<file path="config.mk">
export PLATFORM = ihp-sg13g2
export DESIGN_NAME = fetch_queue
export DESIGN_NICKNAME = d
export VERILOG_FILES = /design/src/rtl/fetch_queue.sv
export SDC_FILE = /design/constraint.sdc
export NUM_CORES = 1
export LEC_CHECK = 0
export BUFFER_PORTS_ARGS = -buffer_cell sg13g2_buf_2
export CAP_MARGIN = 20
export CORE_MARGIN = 17
export CORE_UTILIZATION = 45
export CTS_CLUSTER_DIAMETER = 40
export DETAILED_ROUTE_END_ITERATION = 6
export GPL_TIMING_DRIVEN = 0
export SLEW_MARGIN = 10
export SYNTH_ARGS = -nofsm -noshare
export SYNTH_HDL_FRONTEND = slang
export SYNTH_SLANG_ARGS = --single-unit
export TNS_END_PERCENT = 50
</file>
<file path="constraint.sdc">
create_clock -name clk -period 2.02 [get_ports clk]
set_clock_uncertainty 0.2 [all_clocks]
set_input_delay 0.202 -clock clk [delete_from_list [all_inputs] [get_ports clk]]
set_output_delay 0.202 -clock clk [all_outputs]
set_load 0.02 [all_outputs]
</file>
<file path="src/rtl/fetch_queue.sv">
// Instruction prefetch FIFO between instruction memory and the IF/ID register.
// Optional same-cycle response bypass on an empty queue: define FETCH_QUEUE_BYPASS_EN.
module fetch_queue #(
  parameter int DEPTH = 4,
  parameter int PTR_W = $clog2(DEPTH)
) (
  input  logic             clk,
  input  logic             reset,
  output logic             imem_req,
  output logic [63:0]      imem_addr,
  input  logic             imem_rsp_valid,
  input  logic [31:0]      imem_rsp_instr,
  input  logic             redirect,
  input  logic [63:0]      redirect_pc,
  input  logic             deq_ready,
  output logic             deq_valid,
  output logic [31:0]      deq_instr,
  output logic [63:0]      deq_pc_plus4,
  output logic [PTR_W:0]   occupancy
);

  localparam logic [PTR_W+1:0] CREDITS = (PTR_W+2)'(DEPTH);

  logic [63:0]      fetch_pc;
  logic [63:0]      req_pc;
  logic             req_epoch;
  logic             epoch;
  logic             inflight;
  logic [PTR_W-1:0] wr_ptr;
  logic [PTR_W-1:0] rd_ptr;
  logic [PTR_W:0]   count;

  logic [31:0] instr_mem [DEPTH];
  logic [63:0] pc4_mem   [DEPTH];

  logic             stored_valid;
  logic             rsp_accept;
  logic             bypass_fire;
  logic             deq_fire;
  logic             enq;
  logic [63:0]      rsp_pc4;
  logic [PTR_W+1:0] credits_used;
  logic             unused_pc_bits;

  assign unused_pc_bits = ^redirect_pc[1:0];
  assign occupancy      = count;

  always_comb begin
    stored_valid = (count != '0);
    credits_used = {1'b0, count} + {{(PTR_W+1){1'b0}}, inflight};
    imem_req     = reset && !redirect && (credits_used < CREDITS);
    imem_addr    = imem_req ? fetch_pc : '0;

    // A response is only meaningful if it answers a request from the current stream.
    rsp_accept   = reset && !redirect && imem_rsp_valid && inflight && (req_epoch == epoch);
    rsp_pc4      = req_pc + 64'd4;

`ifdef FETCH_QUEUE_BYPASS_EN
    deq_valid    = stored_valid || rsp_accept;
    bypass_fire  = !stored_valid && rsp_accept && deq_ready;
`else
    deq_valid    = stored_valid;
    bypass_fire  = 1'b0;
`endif

    deq_fire     = stored_valid && deq_ready;
    enq          = rsp_accept && !bypass_fire;

    deq_instr    = '0;
    deq_pc_plus4 = '0;
    if (stored_valid) begin
      deq_instr    = instr_mem[rd_ptr];
      deq_pc_plus4 = pc4_mem[rd_ptr];
    end else if (deq_valid) begin
      deq_instr    = imem_rsp_instr;
      deq_pc_plus4 = rsp_pc4;
    end
  end

  always_ff @(posedge clk) begin
    if (!reset) begin
      fetch_pc  <= '0;
      req_pc    <= '0;
      req_epoch <= 1'b0;
      epoch     <= 1'b0;
      inflight  <= 1'b0;
      wr_ptr    <= '0;
      rd_ptr    <= '0;
      count     <= '0;
    end else if (redirect) begin
      fetch_pc  <= {redirect_pc[63:2], 2'b00};
      epoch     <= ~epoch;
      inflight  <= 1'b0;
      wr_ptr    <= '0;
      rd_ptr    <= '0;
      count     <= '0;
    end else begin
      // Memory answers exactly one cycle later, so in-flight is just last cycle's issue.
      inflight <= imem_req;
      if (imem_req) begin
        fetch_pc  <= fetch_pc + 64'd4;
        req_pc    <= fetch_pc;
        req_epoch <= epoch;
      end
      if (enq)      wr_ptr <= wr_ptr + 1'b1;
      if (deq_fire) rd_ptr <= rd_ptr + 1'b1;
      case ({enq, deq_fire})
        2'b10:   count <= count + 1'b1;
        2'b01:   count <= count - 1'b1;
        default: count <= count;
      endcase
    end
  end

  always_ff @(posedge clk) begin
    if (enq) begin
      instr_mem[wr_ptr] <= imem_rsp_instr;
      pc4_mem[wr_ptr]   <= rsp_pc4;
    end
  end

endmodule

</file>
==> results.yml, run 1 <==
outcome:
  status: "finished, violations left"
  violations: "max-fanout violations, negative setup slack"
yosys:
  yosysMostFrequentCell: "dfrbpq_1"
  yosys_warnings: 1
  synthTopCellsByArea: "dfrbpq_1 49%, mux4_1 6.9%, mux2_1 5.7%"
  yosys-top-cells-count: "512 x dfrbpq_1, 304 x nand2_1, 227 x o21ai_1"
  syn-instance-count: 2870
  synthMuxAreaShare_pct: 12.6
  yosysTopAreaCell: "dfrbpq_1"
  avgSynthCellArea_um2: 18.0
  synthFlopType: "dfrbpq_1"
  synthXorXnorAreaFrac_pct: 1.46
  synth_area_mm2: 0.0517
  synth-simple-area-share_pct: 22.1
  synth_comb_area_leader: "simple AND/OR/NAND/NOR gates"
  synth_compound_area_share_pct: 6.83
  yosys_register_bits: 512
  ys_types: 36
  synth-seq-area-share_pct: 48.5
  synth_top_area_share_pct: 48.5
detailed_routing:
  postRouteAntennaNets: 0
  route.metal3.wl_mm: 63.1
  wl_metal4_mm: 8.88
  routed_wirelength_mm: 141
  route.detailed.drc: 0
  drt_iter0_markers: 1718
  vias: 25900
  vias_per_cell: 6.05
  dr.pass1.iters: 5
  routedWlPerCell_um: 33.0
  drt-metal2-wl_mm: 69.1
cells_and_area:
  antenna_cells: 0
  synthToLayoutAreaGrowth_pct: 42.2
  finalNetCount: 4302
  multi_input_area_mm2: 0.0224
  stdcell_count: 4277
  drive_gt1_share_pct: 22.2
  fill_cells: 5339
  regArea_mm2: 0.0251
  final_area_mm2: 0.0735
setup_path:
  path_class: "flop to flop"
  startpoint: "req_pc[36]"
  path_cells: "buf_4, buf_8, and3_1, buf_8, and4_1, buf_8, buf_8, nand4_1, buf_4, buf_8, buf_16, o21ai_1, nand3_1"
  critical_path_required_ns: 2.09
  path_depth: 13
  arrival_ns: 2.12
  crit_path_end_kind: "flop"
  crit_top_cell: "buf_8"
  cp_max_fo: 8
  critPathSlowestCell: "nand4_1"
  regToRegStartpoint: "req_pc[36]"
  crit_family: "buffers and inverters"
  max_stage_delay_ns: 0.22
  critical_path_buf_inv_count: 8
  r2r_cells: 13
  cp-start-kind: "flop"
  rrSetupSlack_ns: -0.02
timing:
  drv_slew: 0
  period_needed_ns: 2.04
  worst_slew_pin_slew_ns: 0.440
  fmax_mhz: 489
  finalHoldViolCount: 0
  finalSetupTns_ns: -0.0586
  setup_ws_ns: -0.0246
  drv_fanout: 1
  fin_crit_sh_pct: 101
  rsz0062_at_grt: "yes"
  setup_violations: 4
  slew_headroom_pct: 82.4
clock_tree:
  clk_root_buffer_cell: "buf_16"
  h-tree-depth: 5
  cts_made_buffers: 169
  clk_latency_ns: 0.41
  ctsLongestPathBuffers: 4
  numClockSinks: 512
  cts.clk_slew.worst_paths_ns: 0.02
  cts_tree: "done"
placement:
  place_inst: 3853
  routabilityCongestion: 0.533
  dp_hpwl_mm: 106
  post_dp_cell_area_mm2: 0.0593
  numPortBuffers: 256
grt:
  grt_first_pass_wirelength_mm: 203
  grt_pass1_vias: 26000
  antenna_found_initial: 0
  grt_max_degree: 17
  track_usage_pct: 12.8
  grt-ovfl-total: 0
floorplanning:
  dieArea_mm2: 0.139
  tapCellCount: 0
  start_util_pct: 45.4
  die_h_um: 373
  core_region_area_mm2: 0.114
  die_w_um: 373
  fp-row-count: 89
  io_pins: 266
flow_run:
  maxCapViolations: 0
power:
  max-vdd-ir-drop_v: 0.0163
  power.total_w: 0.0343
  power.density_mw_per_mm2: 467
  p_leak_nw: 3210
min_path:
  hold_class: "input port to flop"
  min_path_cells: 4
  min_from: "reset"
## final timing paths
kind               endpoint
max          pc4_mem[1][63]
min                    flop
max reg2reg  pc4_mem[1][63]
min reg2reg  pc4_mem[1][17]
## repair_timing
action,CTS,global route
hold buffers,99,1
hold endpoints to repair,196,2
setup buffers,28,59
pin swaps,24,78
endpoints found under the setup margin,444,464
resized for setup,245,230
## worst reg2reg max path, stage by stage (launching register included)
cell and delay, ns:
dfrbpq_1 0.17, buf_4 0.09, buf_8 0.08, and3_1 0.14, buf_8 0.09, and4_1 0.17, buf_8 0.09, buf_8 0.08
nand4_1 0.23, buf_4 0.17, buf_8 0.09, buf_16 0.08, o21ai_1 0.15, nand3_1 0.09
## cell usage in the layout, fill, tap and decap left out, drive strengths merged, types with 97 or more instances in the layout
cell	instances
buf	1134
tiehi	512
dfrbpq	512
nand2	305
o21ai	227
nand3	189
and2	163
mux2	161
a21oi	131
nand4	125
nor2	119
nor3	102
dlygate4sd3	100
inv	97
## registers in the layout (all words and copies together) (netlist names), 2 cells and up, named ones only
name and cells:
pc4_mem 248, instr_mem 128, fetch_pc 62, req_pc 62, occupancy 3, rd_ptr 2
wr_ptr 2
## cell families after synthesis
group | count (synthesis)
simple gates | 1229
flops | 512
buf+inv | 438
compound gates | 382
mux | 255
xor+xnor | 52
other cells | 2
## through the flow
| step | worst slack, ns | util [%] | hold WS (ns) |
|---|---|---|---|
| 2_1_floorplan | 0.394 | - | 0.0622 |
| 3_3_place_gp | -0.197 | 50.7 | 0.0719 |
| 3_5_place_dp | -0.636 | 52.1 | 0.0759 |
| 4_1_cts | -0.0349 | 62.6 | 0.00153 |
| 5_1_grt | -0.0871 | 64.6 | 0.0104 |
| 6_report | -0.0246 | 64.6 | 0.0503 |
## report_power, final
group	switching, W	total [W]	internal [W]
logic	0.000676	0.00137	0.000695
registers	0.000115	0.0143	0.0142
clock network	0.00482	0.0186	0.0138
total	0.00561	0.0343	0.0287
## metal layers
layer | GRT usage (%) | share of wire (%)
Metal3 | 20.9 | 45
Metal5 | 0 | 0.14
Metal4 | 0.949 | 6.3
Metal2 | 30.3 | 49
## area by class of cell
| class | instances | area share [%] |
|---|---|---|
| Sequential cell | 512 | 34.2 |
| Clock buffer | 200 | 11.8 |
| Multi-Input combinational cell | 1918 | 30.5 |
| Tie cell | 516 | 5.10 |
| Clock inverter | 47 | 0.432 |
| Timing Repair Buffer | 658 | 11.4 |
| Buffer | 376 | 6.16 |
| Inverter | 50 | 0.393 |
Power figures use the tool's default switching activity.
==> run 2: changes to the inputs <==
==> constraint.sdc (replaced) <==
create_clock -name clk -period 2.02 [get_ports clk]
set_clock_uncertainty 0.2 [all_clocks]
set_input_delay 0.101 -clock clk [delete_from_list [all_inputs] [get_ports clk]]
set_output_delay 0.101 -clock clk [all_outputs]
set_load 0.02 [all_outputs]
==> run 2 against run 1 <==
Against the previous run: the run ends with max-fanout violations unresolved; utilization fell by 1.4 points; highest routed layer unchanged; largest cell class unchanged; global-route usage about the same; critical endpoint unchanged; register-to-register slack better by 0.05 ns; worst setup slack improved by 0.050 ns; flip-flop and latch count unchanged; first-iteration DRC count down 6.5%; combinational power about the same; cell area shrank 2.2%; cell count shrank 0.51%; critical path type unchanged; non-clock buffer count down 22; count of clock-buffer cells in the layout stayed put; total power decreased by 0.10%.
==> results.yml, run 2 (synthesized netlist as in run 1, its figures left out) <==
floorplanning:
  core_region_area_mm2: 0.114
  dieArea_mm2: 0.139
  io_pins: 266
  tapCellCount: 0
  die_w_um: 373
  start_util_pct: 45.4
  fp-row-count: 89
  die_h_um: 373
cells_and_area:
  final_common_cell: "tiehi"
  final_cell_mix: "512 x tiehi, 502 x dfrbpq_1, 440 x buf_2"
  synthToLayoutAreaGrowth_pct: 39.1
  final_area_mm2: 0.0719
  largest_reg_flops: 248
  stdcell_count: 4255
  regArea_mm2: 0.0251
  top_regs: "pc4_mem: 248 flops, instr_mem: 128 flops"
  finalNetCount: 4280
  top_register: "pc4_mem"
  fill_cells: 5504
  drive_gt1_share_pct: 21.1
  antenna_cells: 0
  multi_input_area_mm2: 0.0224
clock_tree:
  h-tree-depth: 5
  clk_root_buffer_cell: "buf_16"
  cts_tree: "done"
  cts.clk_slew.worst_paths_ns: 0.02
  clk_latency_ns: 0.40
  numClockSinks: 512
  cts_made_buffers: 169
  ctsLongestPathBuffers: 4
grt:
  antenna_found_initial: 0
  track_usage_pct: 12.8
  grt_max_degree: 17
  grt_first_pass_wirelength_mm: 203
  grt-ovfl-total: 0
  grt_pass1_vias: 26100
timing:
  rsz0062_at_grt: "yes"
  period_needed_ns: 1.99
  slew_headroom_pct: 85.1
  setup_violations: 0
  fmax_mhz: 501
  worst_slew_pin_slew_ns: 0.373
  finalHoldViolCount: 0
  drv_fanout: 1
  setup_ws_ns: 0.0253
  drv_slew: 0
  fin_crit_sh_pct: 98.7
detailed_routing:
  route.detailed.drc: 0
  drt-metal2-wl_mm: 68.7
  vias_per_cell: 6.03
  routed_wirelength_mm: 140
  drt_iter0_markers: 1607
  route.metal3.wl_mm: 62.8
  routedWlPerCell_um: 32.9
  wl_metal4_mm: 8.41
  vias: 25700
  postRouteAntennaNets: 0
  dr.pass1.iters: 5
placement:
  post_dp_cell_area_mm2: 0.0593
  place_inst: 3853
  place_ws_ns: -0.535
  routabilityCongestion: 0.533
  numPortBuffers: 256
  dp_hpwl_mm: 106
setup_path:
  arrival_ns: 2.06
  path_class: "flop to flop"
  cp-start-kind: "flop"
  cp_max_fo: 8
  rrSetupSlack_ns: 0.03
  crit_path_end_kind: "flop"
  critical_path_required_ns: 2.09
outcome:
  violations: "max-fanout violations"
  status: "finished, violations left"
min_path:
  hold_class: "input port to flop"
power:
  p_leak_nw: 3240
  max-vdd-ir-drop_v: 0.0168
  power.density_mw_per_mm2: 477
flow_run:
  maxCapViolations: 0
-- run 2: cell count changes in the layout (fill, tap and decap cells not counted), moves of 16 or more --
cell and change:
and2_1 +18, dlygate4sd3_1 +16, buf_8 -44, and2_2 -18, buf_16 -21, buf_2 +45
-- run 2: final timing paths --
check	startpoint	end	cells past startpoint
setup / recovery	req_pc[36]	pc4_mem[1][63]	13
hold / removal	redirect_pc[22]	fetch_pc[22]	4
setup reg to reg	req_pc[36]	pc4_mem[1][63]	13
hold reg to reg	pc4_mem[3][26]	pc4_mem[3][26]	2
-- run 2: what timing repair did --
item	CTS	global route
hold buffers	116	0
setup buffers	21	24
pin swaps	22	41
endpoints found under the hold margin	201	0
endpoints found under the setup margin	436	338
gates resized for setup	191	114
-- run 2: through the flow --
step / utilization (%) / total power [W] / hold WS (ns) / setup TNS, ns
global route: 63.2 / 0.0349 / 0.00995 / -0.212
global placement: 50.7 / 0.0155 / 0.0689 / -0.977
finish: 63.2 / 0.0343 / 0.0656 / 0
detailed placement: 52.1 / 0.0155 / 0.0704 / -86.41
CTS: 62.4 / 0.0343 / 0.000962 / -0.0838
floorplan: - / 0.0151 / -0.000124 / 0
-- run 2: worst max-delay path, cell delays in order, from the launching register on --
cell and delay (ns):
dfrbpq_1 0.17, buf_4 0.09, buf_8 0.08, and3_1 0.12, buf_4 0.11, and4_1 0.18, buf_8 0.09, buf_8 0.08
nand4_1 0.18, buf_4 0.16, buf_8 0.09, buf_16 0.07, o21ai_1 0.15, nand3_1 0.09
-- run 2: report_power, final --
part	internal, W	switching, W
registers	0.0142	0.000114
logic	0.000671	0.000667
clock network	0.0138	0.00482
-- run 2: layout make-up --
type | instances | share of cell area (%)
buffer | 380 | 5.85
inverter | 50 | 0.394
clock inverter | 47 | 0.442
sequential | 512 | 34.9
clock buffer | 200 | 12.1
timing repair buffer | 632 | 10.0
tie | 516 | 5.21
multi-input combinational | 1918 | 31.1
-- run 2: routing by layer --
metal   up-vias  track usage (%)  part of all wire, %
Metal5        -                0                0.087
Metal4       20            0.853                  6.0
Metal3      988             20.9                   45
Metal2    11900             30.6                   49
Metal1    12800                -                    -
==> run 3: changes to the inputs <==
--- a/config.mk
+++ b/config.mk
@@ -12,7 +12,7 @@
 export CTS_CLUSTER_DIAMETER = 40
 export DETAILED_ROUTE_END_ITERATION = 6
 export GPL_TIMING_DRIVEN = 0
-export SLEW_MARGIN = 10
+export PLACE_DENSITY_LB_ADDON = 0.3
 export SYNTH_ARGS = -nofsm -noshare
 export SYNTH_HDL_FRONTEND = slang
 export SYNTH_SLANG_ARGS = --single-unit
==> run 3 against run 2 <==
Against the previous run: the run still ends with max-fanout violations unresolved; via count down 0.13%; clock power about the same; hold slack got worse by 0.015 ns; routed wire length is 0.98% lower; sequential power barely moved; sequential share of layout area about the same; count of clock-buffer cells in the layout fell by 4; global-route usage fell by 0.17 points; non-clock buffer count did not move; fmax is 0.41% lower; critical endpoint unchanged; largest cell class unchanged; largest power group unchanged; highest routed layer unchanged.
==> results.yml, run 3 (synthesized netlist as in run 1, its figures left out) <==
timing:
  fmax_mhz: 499
  period_needed_ns: 2.00
  finalHoldViolCount: 0
  drv_fanout: 1
  slew_headroom_pct: 83.4
  worst_slew_pin_slew_ns: 0.416
  fin_crit_sh_pct: 99.2
  drv_slew: 0
  setup_violations: 0
  rsz0062_at_grt: "yes"
floorplanning:
  fp-row-count: 89
  tapCellCount: 0
  die_h_um: 373
  start_util_pct: 45.4
  core_region_area_mm2: 0.114
  io_pins: 266
  dieArea_mm2: 0.139
  die_w_um: 373
clock_tree:
  ctsLongestPathBuffers: 4
  clk_latency_ns: 0.40
  clk_root_buffer_cell: "buf_16"
  cts.clk_slew.worst_paths_ns: 0.02
  h-tree-depth: 5
  cts_tree: "done"
  cts_made_buffers: 164
  numClockSinks: 512
grt:
  grt_pass1_vias: 26000
  track_usage_pct: 12.7
  grt_max_degree: 17
  antenna_found_initial: 0
  grt-ovfl-total: 0
  grt_first_pass_wirelength_mm: 201
setup_path:
  max_stage_delay_ns: 0.21
  crit_path_end_kind: "flop"
  crit_top_cell: "buf_8"
  path_cells: "buf_4, buf_8, and3_1, buf_4, and4_1, buf_8, buf_8, nand4_1, buf_4, buf_8, buf_16, o21ai_1, nand3_1"
  cp-start-kind: "flop"
  path_class: "flop to flop"
  critical_path_buf_inv_count: 8
  regToRegStartpoint: "req_pc[36]"
  cp_max_fo: 8
  arrival_ns: 2.07
  critPathSlowestCell: "nand4_1"
  critical_path_required_ns: 2.08
  crit_family: "buffers and inverters"
  startpoint: "req_pc[36]"
power:
  max-vdd-ir-drop_v: 0.0136
  power.density_mw_per_mm2: 474
  power.total_w: 0.0341
  p_leak_nw: 3250
detailed_routing:
  vias_per_cell: 6.02
  drt_iter0_markers: 1794
  postRouteAntennaNets: 0
  routed_wirelength_mm: 139
  route.detailed.drc: 0
  dr.pass1.iters: 5
  vias: 25600
  routedWlPerCell_um: 32.6
cells_and_area:
  stdcell_count: 4256
  top_register: "pc4_mem"
  synthToLayoutAreaGrowth_pct: 38.9
  top_regs: "pc4_mem: 248 flops, instr_mem: 128 flops"
  antenna_cells: 0
  regArea_mm2: 0.0251
  multi_input_area_mm2: 0.0224
  final_common_cell: "tiehi"
  fill_cells: 5530
  final_cell_mix: "512 x tiehi, 503 x dfrbpq_1, 444 x buf_2"
  drive_gt1_share_pct: 21.5
  largest_reg_flops: 248
  finalNetCount: 4275
min_path:
  hold_class: "input port to flop"
  min_from: "redirect"
placement:
  numPortBuffers: 256
  place_inst: 3855
  dp_hpwl_mm: 105
  routabilityCongestion: 0.532
outcome:
  violations: "max-fanout violations"
  status: "finished, violations left"
flow_run:
  maxCapViolations: 0
-- run 3: cell types whose count changed in the layout (fill, tap and decap cells not counted), moves of 2 or more --
cell,delta
buf_1,-15
buf_4,+15
dlygate4sd3_1,-9
buf_8,+8
buf_16,-7
inv_4,+7
buf_2,+4
inv_2,-4
nor2_1,+3
nor2_2,-3
inv_1,+2
-- run 3: timing repair --
item,4_1_cts,5_1_grt
gates resized for setup,166,149
cloned,0,0
setup endpoints to repair,409,475
setup buffers,19,33
hold buffers,107,0
pin swaps,15,46
endpoints found under the hold margin,199,0
-- run 3: metal layers --
metal   vias to the layer above  track usage, %  wire length, um
Metal5                        -               0              314
Metal4                       43            1.06             8990
Metal3                     1085            20.6            61700
Metal2                    11700            30.0            67600
Metal1                    12800               -                -
-- run 3: final cells by class --
class	instances	share of cell area, %
Clock inverter	52	0.523
Tie cell	516	5.21
Multi-Input combinational cell	1918	31.1
Clock buffer	196	11.9
Timing Repair Buffer	630	9.95
Inverter	50	0.394
Buffer	382	5.94
Sequential cell	512	35.0
-- run 3: worst reg2reg max path, delay by kind of cell, from the launching register on --
| kind | cells | stage delay (ns) |
|---|---|---|
| simple gates | 4 | 0.59 |
| flops | 1 | 0.17 |
| compound gates | 1 | 0.12 |
| buf+inv | 8 | 0.79 |
-- run 3: path summary, 6_finish.rpt --
check	to	slack, ns	cells past startpoint
worst max register to register	pc4_mem[1][63]	0.02	13
worst min-delay path	fetch_pc[30]	0.05	5
worst min register to register	pc4_mem[2][20]	0.08	2
worst max-delay path	pc4_mem[1][63]	0.02	13
-- run 3: where the power goes --
group / switching [W] / internal (W) / total, W
clock: 0.00477 / 0.0136 / 0.0184
sequential: 0.000111 / 0.0142 / 0.0143
combinational: 0.000682 / 0.000684 / 0.00137
total: 0.00557 / 0.0285 / 0.0341
-- run 3: through the flow --
stage	utilization, %	cell area [um^2]	hold slack (ns)	TNS, ns	setup slack (ns)
detailed placement	52.1	59300	0.0676	-64.29	-0.488
finish	63.1	71800	0.0503	0	0.0170
floorplan	-	55400	-0.000124	0	0.394
global route	63.1	71800	0.00960	-0.706	-0.0623
CTS	62.2	70800	0.00289	-0.00272	-0.00272
global placement	50.7	57700	0.0677	-0.0214	-0.0109
